This run uses the IHP SG13G2 PDK with a modified .lib file. The gates' delay, capacitance and power values were changed, so the results differ from those of the original IHP SG13G2. The other PDK files (.lef, .gds, wire RC) are unchanged.

### src/rtl/cpu_control_unit_pkg.sv
// cpu_pkg: shared definitions for the 8-bit CPU control path.
//   - instruction opcodes (OP_NOP..OP_HLT), taken from instr[7:4]
//   - ALU function encodings (ALU_PASS..ALU_XOR) driven on alu_op
//   - sequencer state encoding (ST_IDLE..ST_HALTED)
//   - decoded-instruction record produced by cpu_decoder
// Imported by the control unit, its decoder, the ALU and the testbench.
package cpu_pkg;

    localparam logic [3:0] OP_NOP = 4'h0;
    localparam logic [3:0] OP_LDI = 4'h1;
    localparam logic [3:0] OP_ADD = 4'h2;
    localparam logic [3:0] OP_SUB = 4'h3;
    localparam logic [3:0] OP_AND = 4'h4;
    localparam logic [3:0] OP_OR  = 4'h5;
    localparam logic [3:0] OP_XOR = 4'h6;
    localparam logic [3:0] OP_JMP = 4'h7;
    localparam logic [3:0] OP_JZ  = 4'h8;
    localparam logic [3:0] OP_CLR = 4'h9;
    localparam logic [3:0] OP_OUT = 4'hA;
    localparam logic [3:0] OP_HLT = 4'hF;

    localparam logic [2:0] ALU_PASS = 3'd0;
    localparam logic [2:0] ALU_ADD  = 3'd1;
    localparam logic [2:0] ALU_SUB  = 3'd2;
    localparam logic [2:0] ALU_AND  = 3'd3;
    localparam logic [2:0] ALU_OR   = 3'd4;
    localparam logic [2:0] ALU_XOR  = 3'd5;

    typedef enum logic [2:0] {
        ST_IDLE      = 3'd0,
        ST_FETCH     = 3'd1,
        ST_DECODE    = 3'd2,
        ST_EXECUTE   = 3'd3,
        ST_WRITEBACK = 3'd4,
        ST_HALTED    = 3'd5
    } state_t;

    typedef struct packed {
        logic [2:0] alu_op;
        logic       writes_acc;
        logic       is_jump;
        logic       is_jz;
        logic       is_clr;
        logic       is_out;
        logic       is_hlt;
        logic       is_illegal;
    } dec_t;

    // Opcode field of an 8-bit instruction word.
    function automatic logic [3:0] instr_opcode(input logic [7:0] instr);
        return instr[7:4];
    endfunction

endpackage

### src/rtl/cpu_control_unit_if.sv
// cpu_control_unit_if: bundles the control unit's connections to the program
// ROM, the ALU and the accumulator register.
//   imem_addr  ROM address (control -> ROM)
//   imem_rdata ROM data, one cycle after imem_addr (ROM -> control)
//   acc_q      accumulator value (accumulator -> control)
//   alu_op     ALU function select (control -> ALU)
//   alu_b      ALU B operand, zero-extended immediate (control -> ALU)
//   reg_save   accumulator load strobe (control -> accumulator)
//   reg_clear  accumulator clear strobe (control -> accumulator)
//   out_strobe acc_q is the port output this cycle (control -> output port)
// Modports: master = control unit side, slave = datapath/ROM side.
interface cpu_control_unit_if #(
    parameter int ADDR_W = 4,
    parameter int DATA_W = 8
);
    logic [ADDR_W-1:0] imem_addr;
    logic [7:0]        imem_rdata;
    logic [DATA_W-1:0] acc_q;
    logic [2:0]        alu_op;
    logic [DATA_W-1:0] alu_b;
    logic              reg_save;
    logic              reg_clear;
    logic              out_strobe;

    modport master (
        output imem_addr, alu_op, alu_b, reg_save, reg_clear, out_strobe,
        input  imem_rdata, acc_q
    );

    modport slave (
        input  imem_addr, alu_op, alu_b, reg_save, reg_clear, out_strobe,
        output imem_rdata, acc_q
    );
endinterface

### src/rtl/cpu_control_unit_decoder.sv
// cpu_decoder: purely combinational opcode decoder.
//   opcode in  4   instruction bits [7:4]
//   dec    out     decoded record: ALU function, accumulator write, jump/JZ,
//                  CLR, OUT, HLT and illegal-opcode flags
// Opcodes B..E are undefined: they behave as NOP and raise is_illegal.
import cpu_pkg::*;

module cpu_decoder (
    input  logic [3:0] opcode,
    output dec_t       dec
);

    always_comb begin
        dec = '0;
        dec.alu_op = ALU_PASS;
        case (opcode)
            OP_NOP: ;
            OP_LDI: begin dec.alu_op = ALU_PASS; dec.writes_acc = 1'b1; end
            OP_ADD: begin dec.alu_op = ALU_ADD;  dec.writes_acc = 1'b1; end
            OP_SUB: begin dec.alu_op = ALU_SUB;  dec.writes_acc = 1'b1; end
            OP_AND: begin dec.alu_op = ALU_AND;  dec.writes_acc = 1'b1; end
            OP_OR:  begin dec.alu_op = ALU_OR;   dec.writes_acc = 1'b1; end
            OP_XOR: begin dec.alu_op = ALU_XOR;  dec.writes_acc = 1'b1; end
            OP_JMP: dec.is_jump = 1'b1;
            OP_JZ:  dec.is_jz   = 1'b1;
            OP_CLR: dec.is_clr  = 1'b1;
            OP_OUT: dec.is_out  = 1'b1;
            OP_HLT: dec.is_hlt  = 1'b1;
            default: dec.is_illegal = 1'b1;
        endcase
    end

endmodule

### src/rtl/cpu_control_unit.sv
// cpu_control_unit: multi-cycle sequencer for the 8-bit CPU datapath.
// Each instruction runs FETCH -> DECODE -> EXECUTE, plus WRITEBACK for
// LDI/ALU instructions; HLT parks the sequencer in HALTED.
// Ports:
//   clk      in   system clock, rising edge
//   reset_n  in   asynchronous active-low reset
//   start    in   begin at PC=0; honoured only in IDLE or HALTED
//   bus      master side of cpu_control_unit_if (ROM, ALU, accumulator)
//   busy     out  high in FETCH/DECODE/EXECUTE/WRITEBACK
//   halted   out  high in HALTED
//   illegal  out  sticky undefined-opcode flag, cleared by start or reset
// Every output is a flop loaded from the next-state decision, so a strobe
// lands exactly in the state it belongs to and reset kills it at once.
import cpu_pkg::*;

module cpu_control_unit #(
    parameter int ADDR_W = 4,
    parameter int DATA_W = 8
) (
    input  logic                        clk,
    input  logic                        reset_n,
    input  logic                        start,
    cpu_control_unit_if.master          bus,
    output logic                        busy,
    output logic                        halted,
    output logic                        illegal
);

    state_t            state, state_nxt;
    logic [ADDR_W-1:0] pc, pc_nxt;
    logic [7:0]        ir;
    logic [7:0]        dec_instr;
    dec_t              dec;
    logic              acc_zero;
    logic              launch;

    logic [ADDR_W-1:0] imem_addr_q;
    logic [2:0]        alu_op_q;
    logic [DATA_W-1:0] alu_b_q;
    logic              reg_save_q;
    logic              reg_clear_q;
    logic              out_strobe_q;
    logic              busy_q;
    logic              halted_q;
    logic              illegal_q;

    // In DECODE the word is still on the ROM bus; decoding it there lets the
    // EXECUTE-cycle outputs be registered on the DECODE->EXECUTE edge.
    assign dec_instr = (state == ST_DECODE) ? bus.imem_rdata : ir;

    cpu_decoder u_decoder (
        .opcode (instr_opcode(dec_instr)),
        .dec    (dec)
    );

    assign acc_zero = (bus.acc_q == '0);
    assign launch   = ((state == ST_IDLE) || (state == ST_HALTED)) && start;

    // ---- state register ----
    always_ff @(posedge clk or negedge reset_n) begin
        if (!reset_n) begin
            state <= ST_IDLE;
            pc    <= '0;
            ir    <= '0;
        end else begin
            state <= state_nxt;
            pc    <= pc_nxt;
            if (state == ST_DECODE) begin
                ir <= bus.imem_rdata;
            end
        end
    end

    // ---- next-state / PC logic ----
    always_comb begin
        state_nxt = state;
        pc_nxt    = pc;
        case (state)
            ST_IDLE, ST_HALTED: begin
                if (start) begin
                    state_nxt = ST_FETCH;
                    pc_nxt    = '0;
                end
            end
            ST_FETCH:  state_nxt = ST_DECODE;
            ST_DECODE: state_nxt = ST_EXECUTE;
            ST_EXECUTE: begin
                if (dec.is_hlt) begin
                    state_nxt = ST_HALTED;
                end else if (dec.writes_acc) begin
                    state_nxt = ST_WRITEBACK;
                end else begin
                    state_nxt = ST_FETCH;
                end
                // PC wraps silently at 2**ADDR_W; HLT keeps it pointing at itself.
                if (dec.is_jump || (dec.is_jz && acc_zero)) begin
                    pc_nxt = ADDR_W'(ir[3:0]);
                end else if (!dec.is_hlt) begin
                    pc_nxt = pc + ADDR_W'(1);
                end
            end
            ST_WRITEBACK: state_nxt = ST_FETCH;
            default:      state_nxt = ST_IDLE;
        endcase
    end

    // ---- registered outputs ----
    always_ff @(posedge clk or negedge reset_n) begin
        if (!reset_n) begin
            imem_addr_q  <= '0;
            alu_op_q     <= ALU_PASS;
            alu_b_q      <= '0;
            reg_save_q   <= 1'b0;
            reg_clear_q  <= 1'b0;
            out_strobe_q <= 1'b0;
            busy_q       <= 1'b0;
            halted_q     <= 1'b0;
            illegal_q    <= 1'b0;
        end else begin
            if (state_nxt == ST_FETCH) begin
                imem_addr_q <= pc_nxt;
            end

            // Operand is set up entering EXECUTE and held through WRITEBACK.
            if (state == ST_DECODE) begin
                alu_op_q <= dec.alu_op;
                alu_b_q  <= DATA_W'(bus.imem_rdata[3:0]);
            end else if ((state_nxt == ST_HALTED) || (state_nxt == ST_IDLE)) begin
                alu_op_q <= ALU_PASS;
                alu_b_q  <= '0;
            end

            reg_save_q   <= (state_nxt == ST_WRITEBACK);
            reg_clear_q  <= (state == ST_DECODE) && dec.is_clr;
            out_strobe_q <= (state == ST_DECODE) && dec.is_out;

            busy_q   <= (state_nxt inside {ST_FETCH, ST_DECODE, ST_EXECUTE, ST_WRITEBACK});
            halted_q <= (state_nxt == ST_HALTED);

            if (launch) begin
                illegal_q <= 1'b0;
            end else if ((state == ST_EXECUTE) && dec.is_illegal) begin
                illegal_q <= 1'b1;
            end
        end
    end

    assign bus.imem_addr  = imem_addr_q;
    assign bus.alu_op     = alu_op_q;
    assign bus.alu_b      = alu_b_q;
    assign bus.reg_save   = reg_save_q;
    assign bus.reg_clear  = reg_clear_q;
    assign bus.out_strobe = out_strobe_q;
    assign busy           = busy_q;
    assign halted         = halted_q;
    assign illegal        = illegal_q;

endmodule

### src/flat_wrapper.sv
// flat-port wrapper written by rule: the top's interface ports become plain ports
module cpu_control_unit_flat 
#(
    parameter int ADDR_W = 4,
    parameter int DATA_W = 8
)
  (clk, reset_n, start, busy, halted, illegal, bus_imem_addr, bus_alu_op, bus_alu_b, bus_reg_save, bus_reg_clear, bus_out_strobe, bus_imem_rdata, bus_acc_q);
  cpu_control_unit_if #(.ADDR_W(ADDR_W), .DATA_W(DATA_W)) bus_i ();
  input  logic clk;
  input  logic reset_n;
  input  logic start;
  output logic busy;
  output logic halted;
  output logic illegal;
  output wire logic [$bits(bus_i.imem_addr)-1:0] bus_imem_addr;
  output wire logic [$bits(bus_i.alu_op)-1:0] bus_alu_op;
  output wire logic [$bits(bus_i.alu_b)-1:0] bus_alu_b;
  output wire logic [$bits(bus_i.reg_save)-1:0] bus_reg_save;
  output wire logic [$bits(bus_i.reg_clear)-1:0] bus_reg_clear;
  output wire logic [$bits(bus_i.out_strobe)-1:0] bus_out_strobe;
  input wire logic [$bits(bus_i.imem_rdata)-1:0] bus_imem_rdata;
  input wire logic [$bits(bus_i.acc_q)-1:0] bus_acc_q;
  assign bus_imem_addr = bus_i.imem_addr;
  assign bus_alu_op = bus_i.alu_op;
  assign bus_alu_b = bus_i.alu_b;
  assign bus_reg_save = bus_i.reg_save;
  assign bus_reg_clear = bus_i.reg_clear;
  assign bus_out_strobe = bus_i.out_strobe;
  assign bus_i.imem_rdata = bus_imem_rdata;
  assign bus_i.acc_q = bus_acc_q;
  cpu_control_unit #(.ADDR_W(ADDR_W), .DATA_W(DATA_W)) u_core (.clk(clk), .reset_n(reset_n), .start(start), .bus(bus_i), .busy(busy), .halted(halted), .illegal(illegal));
endmodule
### config.mk
export PLATFORM = ihp-sg13g2
export DESIGN_NAME = cpu_control_unit_flat
export DESIGN_NICKNAME = d
export VERILOG_FILES = /design/src/rtl/cpu_control_unit_pkg.sv /design/src/rtl/cpu_control_unit_if.sv /design/src/rtl/cpu_control_unit_decoder.sv /design/src/rtl/cpu_control_unit.sv /design/src/flat_wrapper.sv
export SDC_FILE = /design/constraint.sdc
export NUM_CORES = 1
export LEC_CHECK = 0
export ABC_AREA = 1
export BUFFER_PORTS_ARGS = -buffer_cell sg13g2_buf_1
export CAP_MARGIN = 20
export CORE_MARGIN = 24
export CORE_UTILIZATION = 44
export CTS_BUF_LIST = sg13g2_buf_8
export DETAILED_ROUTE_END_ITERATION = 10
export LIB_FILES = /design/modified/sg13g2_stdcell_typ_1p20V_25C.lib
export PLACE_DENSITY = 0.67
export RECOVER_POWER = 25
export SETUP_SLACK_MARGIN = 0.3
export SLEW_MARGIN = 10
export SYNTH_ARGS = -nofsm -noshare
export SYNTH_HDL_FRONTEND = slang
export SYNTH_SLANG_ARGS = --single-unit
### constraint.sdc
create_clock -name clk -period 5 [get_ports clk]
set_input_delay 0.75 -clock clk [delete_from_list [all_inputs] [get_ports clk]]
set_output_delay 0.75 -clock clk [all_outputs]
set_load 0.005 [all_outputs]
### ihp-sg13g2_excerpts/config.mk
# Excerpt of ihp-sg13g2/config.mk
# The design's config.mk overrides what is set with ?=.
export DONT_USE_CELLS += \
sg13g2_lgcp_1 \
sg13g2_sighold \
sg13g2_slgcp_1 \
sg13g2_dfrbp_2
export MIN_ROUTING_LAYER    ?= Metal2
export MAX_ROUTING_LAYER    ?= Metal5
### ihp-sg13g2_excerpts/tech.lef
# Excerpt of ihp-sg13g2/lef/sg13g2_tech.lef
LAYER Metal1
  TYPE ROUTING ;
  DIRECTION HORIZONTAL ;
  PITCH 0.42 ;
  WIDTH 0.16 ;
END Metal1
LAYER Metal2
  TYPE ROUTING ;
  DIRECTION VERTICAL ;
  PITCH 0.48 ;
  WIDTH 0.20 ;
END Metal2
LAYER Metal3
  TYPE ROUTING ;
  DIRECTION HORIZONTAL ;
  PITCH 0.42 ;
  WIDTH 0.20 ;
END Metal3
LAYER Metal4
  TYPE ROUTING ;
  DIRECTION VERTICAL ;
  PITCH 0.48 ;
  WIDTH 0.20 ;
END Metal4
LAYER Metal5
  TYPE ROUTING ;
  DIRECTION HORIZONTAL ;
  PITCH 0.42 ;
  WIDTH 0.20 ;
END Metal5
# Excerpt of ihp-sg13g2/lef/sg13g2_stdcell.lef
SITE CoreSite
  CLASS CORE ;
  SIZE 0.48 BY 3.78 ;
END CoreSite
### ihp-sg13g2_excerpts/setRC.tcl
# Excerpt of ihp-sg13g2/setRC.tcl
# kohm/um and pF/um, for estimates until the routed wires are extracted.
set_layer_rc -layer Metal2 -resistance 2.53519E-03 -capacitance 1.69121E-04
set_layer_rc -layer Metal3 -resistance 1.54329E-03 -capacitance 1.82832E-04
set_layer_rc -layer Metal4 -resistance 6.31424E-04 -capacitance 1.66454E-04
set_layer_rc -layer Metal5 -resistance 6.84051E-04 -capacitance 8.57431E-05
set_wire_rc -signal -resistance 2.07259E-03 -capacitance 1.73072E-04
set_wire_rc -clock -resistance 2.48603E-03 -capacitance 1.44812E-04
### ihp-sg13g2_excerpts/modified/cells.lib
/* Modified .lib (not the original IHP SG13G2 values) */
/* Excerpt of the modified library that the flow read. It holds, for a selection of cell families,
   the type with the most instances after synthesis of run 1. Some cells of the worst setup path
   after layout of run 1 are included. Some of that path's arcs have their delay table, with only
   the index points near the path's slews and loads. Of an arc's conditions, only those that set its
   delay on the path are kept. The other tables are samples, cut to their first index points. Other
   cells, attributes and tables are omitted. */
/* /design/modified/sg13g2_stdcell_typ_1p20V_25C.lib (modified) */
library (sg13g2_stdcell_typ_1p20V_25C) {
  delay_model : table_lookup;
  capacitive_load_unit (1,pf);
  leakage_power_unit : "1pW";
  time_unit : "1ns";
  voltage_unit : "1V";
  nom_voltage : 1.2;
  power_lut_template (POWER_7x7ds1) {
    variable_1 : input_transition_time;
    variable_2 : total_output_net_capacitance;
  }
  lu_table_template (TIMING_DELAY_7x7ds1) {
    variable_1 : input_net_transition;
    variable_2 : total_output_net_capacitance;
  }
  power_lut_template (passive_POWER_7x1ds1) {
    variable_1 : input_transition_time;
  }
  cell (sg13g2_a21o_1) {
    area : 12.7008;
    cell_leakage_power : 132.969;
    pin (X) {
      direction : "output";
      function : "((A1*A2)+B1)";
      timing () {
        related_pin : "A1";
        timing_sense : positive_unate;
        timing_type : combinational;
        cell_rise (TIMING_DELAY_7x7ds1) {
          index_1 ("0.0186, 0.0966");
          index_2 ("0.001, 0.0234, 0.039");
          values ( \
            "0.117922, 0.221132, 0.285391", \
            "0.170299, 0.27369, 0.337918" \
          );
        }
      }
    }
    pin (A1) {
      direction : "input";
      capacitance : 0.00345133;
    }
    pin (A2) {
      direction : "input";
      capacitance : 0.00356532;
    }
    pin (B1) {
      direction : "input";
      capacitance : 0.00334217;
    }
  }
  cell (sg13g2_buf_1) {
    area : 7.2576;
    cell_leakage_power : 105.904;
    pin (X) {
      direction : "output";
      function : "A";
      timing () {
        related_pin : "A";
        timing_sense : positive_unate;
        timing_type : combinational;
        cell_rise (TIMING_DELAY_7x7ds1) {
          index_1 ("0.0186, 0.0966, 0.174, 0.3294, 0.6408, 1.263");
          index_2 ("0.0234, 0.039, 0.0648");
          values ( \
            "0.159135, 0.21927, 0.31853", \
            "0.205935, 0.266167, 0.365272", \
            "0.235675, 0.295793, 0.395065", \
            "0.279732, 0.339737, 0.43856", \
            "0.343631, 0.403121, 0.501819", \
            "0.434937, 0.49432, 0.59223" \
          );
        }
      }
    }
    pin (A) {
      direction : "input";
      capacitance : 0.0028066;
    }
  }
  cell (sg13g2_dfrbpq_1) {
    area : 48.9888;
    cell_leakage_power : 352.256;
    pin (Q) {
      direction : "output";
      function : "IQ";
      timing () {
        related_pin : "CLK";
        timing_sense : non_unate;
        timing_type : rising_edge;
        cell_rise (TIMING_DELAY_7x7ds1) {
          index_1 ("0.0186, 0.0966, 0.174");
          index_2 ("0.001, 0.0234, 0.039");
          values ( \
            "0.243847, 0.345627, 0.4132", \
            "0.302457, 0.405135, 0.472889", \
            "0.342501, 0.44499, 0.512727" \
          );
        }
      }
    }
    pin (CLK) {
      direction : "input";
      capacitance : 0.00368367;
      internal_power () {
        rise_power (passive_POWER_7x1ds1) {
          index_1 ("0.0186, 0.0966");
          values ( \
            "0.00916884, 0.00884821" \
          );
        }
      }
    }
    pin (D) {
      direction : "input";
      capacitance : 0.00188809;
    }
    pin (RESET_B) {
      direction : "input";
      capacitance : 0.00676526;
    }
    ff (IQ,IQN) {
      clear : "RESET_B'";
      clocked_on : "CLK";
      next_state : "D";
    }
  }
  cell (sg13g2_inv_1) {
    area : 5.4432;
    cell_leakage_power : 41.5821;
    pin (Y) {
      direction : "output";
      function : "!(A)";
      timing () {
        related_pin : "A";
        timing_sense : negative_unate;
        timing_type : combinational;
        cell_fall (TIMING_DELAY_7x7ds1) {
          index_1 ("0.174, 0.3294");
          index_2 ("0.001, 0.0234");
          values ( \
            "0.0650248, 0.195945", \
            "0.0825188, 0.261664" \
          );
        }
      }
      internal_power () {
        related_pin : "A";
        rise_power (POWER_7x7ds1) {
          index_1 ("0.0186, 0.0966");
          index_2 ("0.001, 0.0234, 0.039");
          values ( \
            "0.00107804, 0.0013863, 0.00138206", \
            "0.00107772, 0.0012147, 0.00126913" \
          );
        }
      }
    }
    pin (A) {
      direction : "input";
      capacitance : 0.00407178;
    }
  }
  cell (sg13g2_mux2_1) {
    area : 18.144;
    cell_leakage_power : 184.754;
    pin (X) {
      direction : "output";
      function : "(!S*A0)+(S*A1)";
      timing () {
        related_pin : "A0";
        timing_sense : positive_unate;
        timing_type : combinational;
        cell_rise (TIMING_DELAY_7x7ds1) {
          index_1 ("0.0186, 0.0966");
          index_2 ("0.001, 0.0234, 0.039");
          values ( \
            "0.087094, 0.164946, 0.213881", \
            "0.126244, 0.204463, 0.253504" \
          );
        }
      }
    }
    pin (A0) {
      direction : "input";
      capacitance : 0.00386496;
    }
    pin (A1) {
      direction : "input";
      capacitance : 0.00400961;
    }
    pin (S) {
      direction : "input";
      capacitance : 0.00701993;
    }
  }
  cell (sg13g2_nand2_1) {
    area : 7.2576;
    cell_leakage_power : 47.9349;
    pin (Y) {
      direction : "output";
      function : "!(A*B)";
      timing () {
        related_pin : "A";
        timing_sense : negative_unate;
        timing_type : combinational;
        cell_rise (TIMING_DELAY_7x7ds1) {
          index_1 ("0.0186, 0.0966");
          index_2 ("0.001, 0.0234, 0.039");
          values ( \
            "0.0388478, 0.148531, 0.222464", \
            "0.0747366, 0.221467, 0.298038" \
          );
        }
      }
    }
    pin (A) {
      direction : "input";
      capacitance : 0.00363627;
    }
    pin (B) {
      direction : "input";
      capacitance : 0.00375243;
    }
  }
  cell (sg13g2_nor2_1) {
    area : 7.2576;
    cell_leakage_power : 53.071;
    pin (Y) {
      direction : "output";
      function : "!(A+B)";
      internal_power () {
        related_pin : "B";
        rise_power (POWER_7x7ds1) {
          index_1 ("0.0186, 0.0966");
          index_2 ("0.001, 0.0234, 0.039");
          values ( \
            "0.00148145, 0.00175854, 0.0017602", \
            "0.00142613, 0.00159055, 0.00161411" \
          );
        }
      }
    }
    pin (A) {
      direction : "input";
      capacitance : 0.00304068;
    }
    pin (B) {
      direction : "input";
      capacitance : 0.00291906;
    }
  }
  cell (sg13g2_nor2b_2) {
    area : 12.7008;
    pin (Y) {
      direction : "output";
      function : "!(A+!B_N)";
      timing () {
        related_pin : "A";
        timing_sense : negative_unate;
        timing_type : combinational;
        cell_rise (TIMING_DELAY_7x7ds1) {
          index_1 ("0.0186, 0.0966, 0.174");
          index_2 ("0.001, 0.0468");
          values ( \
            "0.039324, 0.213655", \
            "0.0656708, 0.258871", \
            "0.0789801, 0.301852" \
          );
        }
      }
    }
    pin (A) {
      direction : "input";
      capacitance : 0.00567165;
    }
    pin (B_N) {
      direction : "input";
      capacitance : 0.00268047;
    }
  }
  cell (sg13g2_o21ai_1) {
    area : 9.072;
    cell_leakage_power : 77.2504;
    pin (Y) {
      direction : "output";
      function : "!((A1+A2)*B1)";
      timing () {
        related_pin : "A1";
        timing_sense : negative_unate;
        timing_type : combinational;
        cell_rise (TIMING_DELAY_7x7ds1) {
          index_1 ("0.0186, 0.0966, 0.174");
          index_2 ("0.001, 0.0234");
          values ( \
            "0.101599, 0.339913", \
            "0.144929, 0.389169", \
            "0.173104, 0.431323" \
          );
        }
      }
    }
    pin (A1) {
      direction : "input";
      capacitance : 0.00492246;
    }
    pin (A2) {
      direction : "input";
      capacitance : 0.00487728;
    }
    pin (B1) {
      direction : "input";
      capacitance : 0.00468606;
    }
  }
  cell (sg13g2_or2_1) {
    area : 9.072;
    cell_leakage_power : 98.8097;
    pin (X) {
      direction : "output";
      function : "(A+B)";
      timing () {
        related_pin : "B";
        timing_sense : positive_unate;
        timing_type : combinational;
        cell_fall (TIMING_DELAY_7x7ds1) {
          index_1 ("0.0966, 0.174, 0.3294");
          index_2 ("0.001, 0.0234");
          values ( \
            "0.108539, 0.168931", \
            "0.129393, 0.19118", \
            "0.159815, 0.224379" \
          );
        }
      }
    }
    pin (A) {
      direction : "input";
      capacitance : 0.00269094;
    }
    pin (B) {
      direction : "input";
      capacitance : 0.00250386;
    }
  }
  cell (sg13g2_tielo) {
    area : 7.2576;
    cell_leakage_power : 42.8075;
    pin (L_LO) {
      direction : "output";
      function : "0";
    }
  }
  cell (sg13g2_xnor2_1) {
    area : 14.5152;
    cell_leakage_power : 169.447;
    pin (Y) {
      direction : "output";
      function : "!(A^B)";
      timing () {
        related_pin : "A";
        timing_sense : positive_unate;
        timing_type : combinational;
        when : "B";
        cell_fall (TIMING_DELAY_7x7ds1) {
          index_1 ("0.0186, 0.0966");
          index_2 ("0.001, 0.0234, 0.039");
          values ( \
            "0.0904151, 0.213296, 0.294928", \
            "0.135552, 0.258691, 0.340512" \
          );
        }
      }
    }
    pin (A) {
      direction : "input";
      capacitance : 0.0053407;
    }
    pin (B) {
      direction : "input";
      capacitance : 0.00483389;
    }
  }
}
The following results are with the modified .lib, not the original.
== The excerpt's cells in the synthesized netlist of run 1 ==
Instances and area
  nor2_1: number 37, area of all instances 268.5 µm²
  dfrbpq_1: number 32, area of all instances 1567.6 µm²
  inv_1: number 28, area of all instances 152.4 µm²
  or2_1: number 13, area of all instances 117.9 µm²
  nand2_1: number 8, area of all instances 58.1 µm²
  nor2b_2: number 7, area of all instances 88.9 µm²
  xnor2_1: number 6, area of all instances 87.1 µm²
  a21o_1: number 4, area of all instances 50.8 µm²
  buf_1: number 4, area of all instances 29.0 µm²
  mux2_1: number 2, area of all instances 36.3 µm²
  o21ai_1: number 2, area of all instances 18.1 µm²
  tielo: number 1, area of all instances 7.3 µm²
  other types (17): number 56, area of all instances 611.5 µm²
  all cells: number 200, area of all instances 3093.6 µm²

== Worst setup path after layout of run 1, arc by arc ==
With extracted wires. A load is pins plus wire; the timer also models wire resistance, so a delay can differ from the table's value at that load.
Launch
  path type: register to register
  clock arrival at the launching flip-flop: 0.2615 ns
Arc by arc
  dfrbpq_1: pins CLK -> Q, edge in and out rise -> rise, wire delay to the input 0.0000 ns, input transition 0.0391 ns, fanout 5, load capacitance 0.0310 pF, cell delay 0.3941 ns, arrival at the output 0.6556 ns
  inv_4: pins A -> Y, edge in and out rise -> fall, wire delay to the input 0.0001 ns, input transition 0.2046 ns, fanout 3, load capacitance 0.0106 pF, cell delay 0.0700 ns, arrival at the output 0.7257 ns
  nor3_1: pins C -> Y, edge in and out fall -> rise, wire delay to the input 0.0001 ns, input transition 0.0518 ns, fanout 7, load capacitance 0.0300 pF, cell delay 0.4177 ns, arrival at the output 1.1435 ns
  buf_1: pins A -> X, edge in and out rise -> rise, wire delay to the input 0.0001 ns, input transition 0.5089 ns, fanout 7, load capacitance 0.0313 pF, cell delay 0.3466 ns, arrival at the output 1.4902 ns
  nor2_1: pins B -> Y, edge in and out rise -> fall, wire delay to the input 0.0002 ns, input transition 0.1876 ns, fanout 1, load capacitance 0.0067 pF, cell delay 0.1047 ns, arrival at the output 1.5952 ns
  nor2_2: pins A -> Y, edge in and out fall -> rise, wire delay to the input 0.0000 ns, input transition 0.0720 ns, fanout 2, load capacitance 0.0086 pF, cell delay 0.1019 ns, arrival at the output 1.6970 ns
  buf_1: pins A -> X, edge in and out rise -> rise, wire delay to the input 0.0001 ns, input transition 0.0717 ns, fanout 8, load capacitance 0.0413 pF, cell delay 0.2596 ns, arrival at the output 1.9568 ns
  inv_1: pins A -> Y, edge in and out rise -> fall, wire delay to the input 0.0006 ns, input transition 0.2390 ns, fanout 1, load capacitance 0.0063 pF, cell delay 0.1078 ns, arrival at the output 2.0651 ns
  nor3_2: pins B -> Y, edge in and out fall -> rise, wire delay to the input 0.0000 ns, input transition 0.0772 ns, fanout 4, load capacitance 0.0265 pF, cell delay 0.2543 ns, arrival at the output 2.3195 ns
  nor3_2: pins A -> Y, edge in and out rise -> fall, wire delay to the input 0.0002 ns, input transition 0.2505 ns, fanout 1, load capacitance 0.0063 pF, cell delay 0.1262 ns, arrival at the output 2.4458 ns
  nor2b_2: pins A -> Y, edge in and out fall -> rise, wire delay to the input 0.0000 ns, input transition 0.0836 ns, fanout 1, load capacitance 0.0072 pF, cell delay 0.0869 ns, arrival at the output 2.5327 ns
  nor2b_2: pins A -> Y, edge in and out rise -> fall, wire delay to the input 0.0001 ns, input transition 0.0737 ns, fanout 5, load capacitance 0.0270 pF, cell delay 0.0974 ns, arrival at the output 2.6302 ns
  xnor2_1: pins A -> Y, edge in and out fall -> fall, wire delay to the input 0.0002 ns, input transition 0.0767 ns, fanout 1, load capacitance 0.0090 pF, cell delay 0.1682 ns, arrival at the output 2.7985 ns
  nor2b_2: pins A -> Y, edge in and out fall -> rise, wire delay to the input 0.0001 ns, input transition 0.1051 ns, fanout 8, load capacitance 0.0339 pF, cell delay 0.2078 ns, arrival at the output 3.0065 ns
  nor3_1: pins C -> Y, edge in and out rise -> fall, wire delay to the input 0.0003 ns, input transition 0.2071 ns, fanout 1, load capacitance 0.0030 pF, cell delay 0.0924 ns, arrival at the output 3.0992 ns
  or2_1: pins B -> X, edge in and out fall -> fall, wire delay to the input 0.0000 ns, input transition 0.1232 ns, fanout 1, load capacitance 0.0034 pF, cell delay 0.1222 ns, arrival at the output 3.2214 ns
At the end point
  data arrival time: 3.2214 ns
  required time: 5.0854 ns
  path slack: 1.8640 ns

The following results are with the modified .lib, not the original.
==> metrics.csv, run 1 <==
metric;value;unit
wl_per_cell;20.8;microns
fin_cells;248;
synth_area_per_cell;15.5;sq um
ctsHoldBuffers;0;
coreArea;6630;sq um
synth_cells;200;
ys_types;29;
ys_seq_elements;32;
die_w;132;microns
first_iter_violations;39;
startpoint_type;register;
finalSetupViolCount;0;
cp_slowest_cell;nor3_1;
rsz0062_at_grt;no;
routed_wl;5160;microns
port_buffers;35;
crit_family;simple AND/OR/NAND/NOR gates;
nNetsFinal;269;
power.share.sequential;42.4;%
grt_pass1_vias;1479;
cp_max_fo;8;
vias;1300;
critPathBufInv;4;
synth-seq-area-share;50.7;%
ios;40;
tightest_slew;0.509;ns
numCtsBuffers;9;
worst-endpoint-required;5.09;ns
h-tree-depth;3;
drive_gt1_share;15.3;%
p_int;0.000668;W
max_freq;0.319;GHz
powerDensity;298;nW/um^2
end_kind;register;
hp-class;register to register;
gr-usage-all-layers;4.55;%
irDropWorstVdd;1690;uV
dieArea;17400;sq um
cts_buffer_depth;2;
route.detailed.drc;0;
cts-root-buf;buf_8;
drv_fanout;0;
slew_headroom;79.7;%
clkTransAtPathRegs;0.04;ns
clk_latency;0.26;ns
n_tap_cell;0;
cp_common_cell;nor2b_2;
firstDrtPassIters;4;
fin_setup_tns;0;ns
die_h;132;microns
p_leak;153;nW
fin_crit_sh;62.7;%
crit_chain;inv_4 -> nor3_1 -> buf_1 -> nor2_1 -> nor2_2 -> buf_1 -> inv_1 -> nor3_2 -> nor3_2 -> nor2b_2 -> nor2b_2 -> xnor2_1 -> nor2b_2 -> nor3_1 -> or2_1;
p_comb_share;40.1;%
dp_cells;239;
grt_overflow;0;
row_count;21;
vias_per_cell;5.24;
place_congestion;0.498;
power_switching;0.000391;W
diodes;0;
grt_pass1_wl;8720;microns
initial_core_util;46.7;%
postCtsSetupBuffers;0;
slew_viol_final;0;
ys.flop_type;dfrbpq_1;
grt_max_degree;9;
finalCriticalPeriod;3.14;ns
synth_area;3090;sq um
cp_slowest_stage_delay;0.42;ns
antenna_found_initial;0;
ant_nets;0;
cts_tree;done;
cp.arrival;3.22;ns
finalHoldViolCount;0;
skew;0.00286;ns
outcome;finished clean;
r2r_slack;1.86;ns
clock-sinks;32;
yosys_warnings;1;
hpwl;4180;microns
sw_frac_of_total;36.9;%
cap_violations;0;
timing.setup.critical_path_class;register to register;
clkPwrFrac;17.5;%
area_delta_synth_final;15.0;%
postCtsResizedCells;0;
[through the flow]
| stage | power, W | worst slack [ns] | instance area (sq um) | util (%) | hold slack (ns) |
|---|---|---|---|---|---|
| 6_report | 0.00106 | 1.86 | 3560 | 53.6 | 0.478 |
| 5_1_grt | 0.00115 | 1.49 | 3560 | 53.6 | 0.512 |
| 4_1_cts | 0.00107 | 2.09 | 3560 | 53.7 | 0.477 |
| 3_5_place_dp | 0.000881 | 2.11 | 3350 | 50.5 | 0.457 |
| 3_3_place_gp | 0.000878 | 2.22 | 3350 | 50.5 | 0.459 |
| 2_1_floorplan | 0.000784 | 2.79 | 3120 | - | 0.451 |
[power groups by stage]
stage / logic (W) / clock network (W) / registers, W
after floorplan: 0.000335 / 0 / 0.000449
after global placement: 0.000426 / 0 / 0.000452
after detailed placement: 0.000428 / 0 / 0.000453
after CTS: 0.000434 / 0.000190 / 0.000450
after global routing: 0.000496 / 0.000200 / 0.000459
final: 0.000424 / 0.000186 / 0.000449
[cell usage after synthesis (2+ instances only)]
cell | number | share of area, %
nor2_1 | 37 | 8.7
dfrbpq_1 | 32 | 51
inv_1 | 28 | 4.9
nor3_1 | 18 | 5.3
or2_1 | 13 | 3.8
nor2_2 | 11 | 3.9
nand2_1 | 8 | 1.9
nor2b_2 | 7 | 2.9
xnor2_1 | 6 | 2.8
nor2b_1 | 5 | 1.5
nor3_2 | 5 | 2.6
a21o_1 | 4 | 1.6
buf_1 | 4 | 0.94
a21oi_1 | 3 | 0.88
mux2_1 | 2 | 1.2
o21ai_1 | 2 | 0.59
or2_2 | 2 | 0.70
or4_1 | 2 | 0.94
[cell usage in the layout, fill, tap and decap left out, drive strengths merged, types with 4 or more instances in the layout]
cell type and n:
buf 52, nor2 48, dfrbpq 32, inv 30
nor3 23, or2 15, nor2b 12, nand2 9
xnor2 6, a21o 4, tielo 4, a21oi 4
[area by class of cell]
type | count | area (sq um)
Clock buffer | 9 | 212
Sequential cell | 32 | 1570
Tie cell | 4 | 29.0
Timing Repair Buffer | 43 | 312
Inverter | 30 | 171
Fill cell | 399 | 3070
Multi-Input combinational cell | 130 | 1260
[final timing paths]
path	from	to	cells past startpoint
min	u_core.bus.imem_addr[1]	u_core.bus.imem_addr[1]	1
min in group asynchronous	reset_n	u_core.bus.reg_save	1
max in group asynchronous	reset_n	u_core.ir[4]	4
max reg2reg	u_core.state[1]	u_core.bus.alu_op[0]	15
min reg2reg	u_core.bus.imem_addr[1]	u_core.bus.imem_addr[1]	1
max	u_core.state[1]	u_core.bus.alu_op[0]	15
[cell families after synthesis]
logic type / count (synthesis) / synth area share, %
flip-flops: 32 / 50.7
AND/OR/NAND/NOR: 112 / 33.5
other: 1 / 0.235
multiplexers: 2 / 1.17
XOR/XNOR: 6 / 2.82
AO/OA/AOI/OAI: 10 / 3.58
buffers and inverters: 37 / 7.98
[metal layers]
metal / track usage [%] / share of wire [%] / vias to the layer above / routed length, microns
Metal5: 0 / 0 / - / 0
Metal4: 0 / 0.25 / 0 / 13
Metal3: 7.97 / 49 / 6 / 2510
Metal2: 10.5 / 51 / 557 / 2640
Metal1: - / - / 737 / -
[state kept, by name, indices dropped and copies added (netlist names)]
register,flops
u_core.bus.reg_save,1
u_core.bus.alu_b,4
u_core.halted,1
u_core.bus.imem_addr,4
u_core.bus.reg_clear,1
u_core.bus.out_strobe,1
u_core.pc,4
u_core.ir,8
u_core.bus.alu_op,3
u_core.state,3
u_core.busy,1
u_core.illegal,1
Note: power is estimated with default switching activity, not from simulation.
==> run 2, diff against run 1 <==
Settings changed: PLACE_DENSITY 0.67 to 0.7.
Clock period 5 ns to 2.82 ns, I/O delays scaled along.
The following results are with the modified .lib, not the original.
==> run 2 against run 1 <==
- combinational power is 120% higher
- sequential cell count did not move
- clock power up 77%
- largest power group is now combinational logic
==> metrics.csv, run 2 (synthesis gave the netlist of run 1 again) <==
metric;value;unit;change
slew_viol_final;0;;unchanged
fin_setup_tns;0;ns;unchanged
nNetsFinal;295;;+9.7%
cp_common_cell;buf_1;;
top_register;u_core.ir;;
h-tree-depth;3;;unchanged
area_delta_synth_final;25.1;%;
reg2reg_depth;17;;+2
highest_layer;Metal4;;
hpwl;4230;microns;+1.3%
first_iter_violations;61;;+56%
dieArea;17400;sq um;unchanged
n_tap_cell;0;;unchanged
rsz0062_at_grt;yes;;
finalCriticalPeriod;2.47;ns;-0.665 ns
cap_violations;0;;unchanged
crit_family;buffers and inverters;;
timing.setup.critical_path_class;register to register;;
tightest_slew;0.300;ns;-0.209 ns
grt_pass1_vias;1430;;-3.3%
die_h;132;microns;unchanged
worstReg2RegStart;u_core.state[1];;
p_leak;142;nW;-7.7%
grt_max_degree;9;;unchanged
cp_slowest_cell;dfrbpq_2;;
coreArea;6630;sq um;unchanged
die_w;132;microns;unchanged
layout_commonest_cell;buf_1;;
grt_overflow;0;;unchanged
r2r_slack;0.35;ns;-1.51 ns
holdPathStages;3;;+2
irDropWorstVdd;4060;uV;+140%
skew;0.00258;ns;-0.000272 ns
ant_nets;0;;unchanged
whs;0.463;ns;-0.0154 ns
grt_pass1_wl;8730;microns;+0.16%
end_kind;register;;
wl_metal3;2410;microns;-3.7%
cts-root-buf;buf_8;;
critPathBufInv;9;;+5
port_buffers;35;;unchanged
initial_core_util;46.7;%;unchanged
max_freq;0.405;GHz;+27%
startpoint_type;register;;
largest_register_ffs;8;;unchanged
vias;1369;;+5.3%
drive_gt1_share;23.0;%;+7.7 points
crit_chain;inv_4 -> nor3_2 -> buf_1 -> buf_1 -> buf_1 -> buf_1 -> buf_1 -> buf_1 -> buf_1 -> nor3_1 -> nor2b_2 -> nor2_2 -> xnor2_1 -> nor2b_2 -> buf_8 -> nor3_2 -> or2_1;;
clk_latency;0.26;ns;about the same
routed_wl;5510;microns;+6.9%
hold_end;u_core.ir[5];;
layout_common_cells;buf_1, nor2_1, dfrbpq_1, inv_1, nor2_2;;
row_count;21;;unchanged
cp_slowest_stage_delay;0.35;ns;-0.07 ns
dr_wl_metal4;59;microns;+350%
outcome;finished clean;;
numCtsBuffers;9;;unchanged
finalHoldViolCount;0;;unchanged
vias_per_cell;5.00;;-4.7%
slew_headroom;88.0;%;+8.3 points
powerDensity;535;nW/um^2;+80%
finalSetupViolCount;0;;unchanged
worst-endpoint-required;2.91;ns;-2.18 ns
antenna_found_initial;0;;unchanged
fillers;388;;-2.8%
fin_crit_sh;87.6;%;+25 points
wl_metal2;3040;microns;+15%
drv_fanout;0;;unchanged
clkTransAtPathRegs;0.04;ns;about the same
cp_max_fo;8;;unchanged
wl_per_cell;20.1;microns;-3.2%
cts_buffer_depth;2;;unchanged
diodes;0;;unchanged
cp.arrival;2.56;ns;-0.66 ns
hp-class;input port to register;;
clock-sinks;32;;unchanged
gr-usage-all-layers;4.57;%;+0.023 points
cts_tree;done;;
rr_endpoint;u_core.bus.alu_b[0];;
min_from;bus_imem_rdata[5];;
route.detailed.drc;0;;unchanged
firstDrtPassIters;4;;unchanged
ios;40;;unchanged
place_congestion;0.508;;+2.0%
run 2: changes by cell type in the layout (fill, tap and decap cells not counted), sizes merged:
cell  previous run  this run
buf             52        78
run 2: worst max-delay path by stage:
stage | from | end | depth (start not counted)
6_report | u_core.state[1] | u_core.bus.alu_b[0] | 17
5_1_grt | u_core.state[1] | u_core.bus.alu_b[3] | 17
4_1_cts | u_core.state[1] | u_core.bus.alu_b[1] | 14
3_5_place_dp | u_core.state[1] | u_core.bus.alu_b[1] | 14
3_3_place_gp | u_core.state[1] | u_core.bus.alu_b[2] | 14
2_1_floorplan | u_core.state[1] | u_core.bus.alu_b[0] | 15
run 2: tightest hold or removal path, delay by kind of cell:
kind,cells,cell delay (ns)
buffers and inverters,1,0.09
and+or+nand+nor,2,0.15
run 2: report_power, final:
group	total, W	internal, W	switching (W)
sequential	0.000803	0.000734	0.0000688
clock	0.000330	0.000186	0.000144
combinational	0.000938	0.000371	0.000567
run 2: routing by layer:
metal,vias to the layer above,global-route usage (%)
Metal5,-,0
Metal4,0,0
Metal3,11,7.54
Metal2,569,11.2
Metal1,789,-
run 2: area by class of cell:
class	count	area [sq um]	area share, %
timing repair buffer	69	544	14.1
inverter	30	172	4.45
sequential	32	1570	40.6
tie	4	29.0	0.750
multi-input combinational	130	1340	34.6
clock buffer	9	212	5.49
run 2: metrics by stage:
step                std cells  power (W)  setup WS [ns]  area (sq um)  util [%]
floorplan                 203    0.00139          0.670          3120         -
global placement          243    0.00155          0.220          3380      51.0
detailed placement        243    0.00157          0.106          3380      51.0
CTS                       254    0.00192          0.326          3610      54.5
global route              274    0.00224          0.143          3870      58.4
finish                    274    0.00207          0.349          3870      58.4
run 2: what timing repair did:
item,4_1_cts,5_1_grt
setup buffers,2,20
gates resized for setup,2,19
pin swaps,1,22
setup endpoints to repair,12,14
hold buffers,0,0
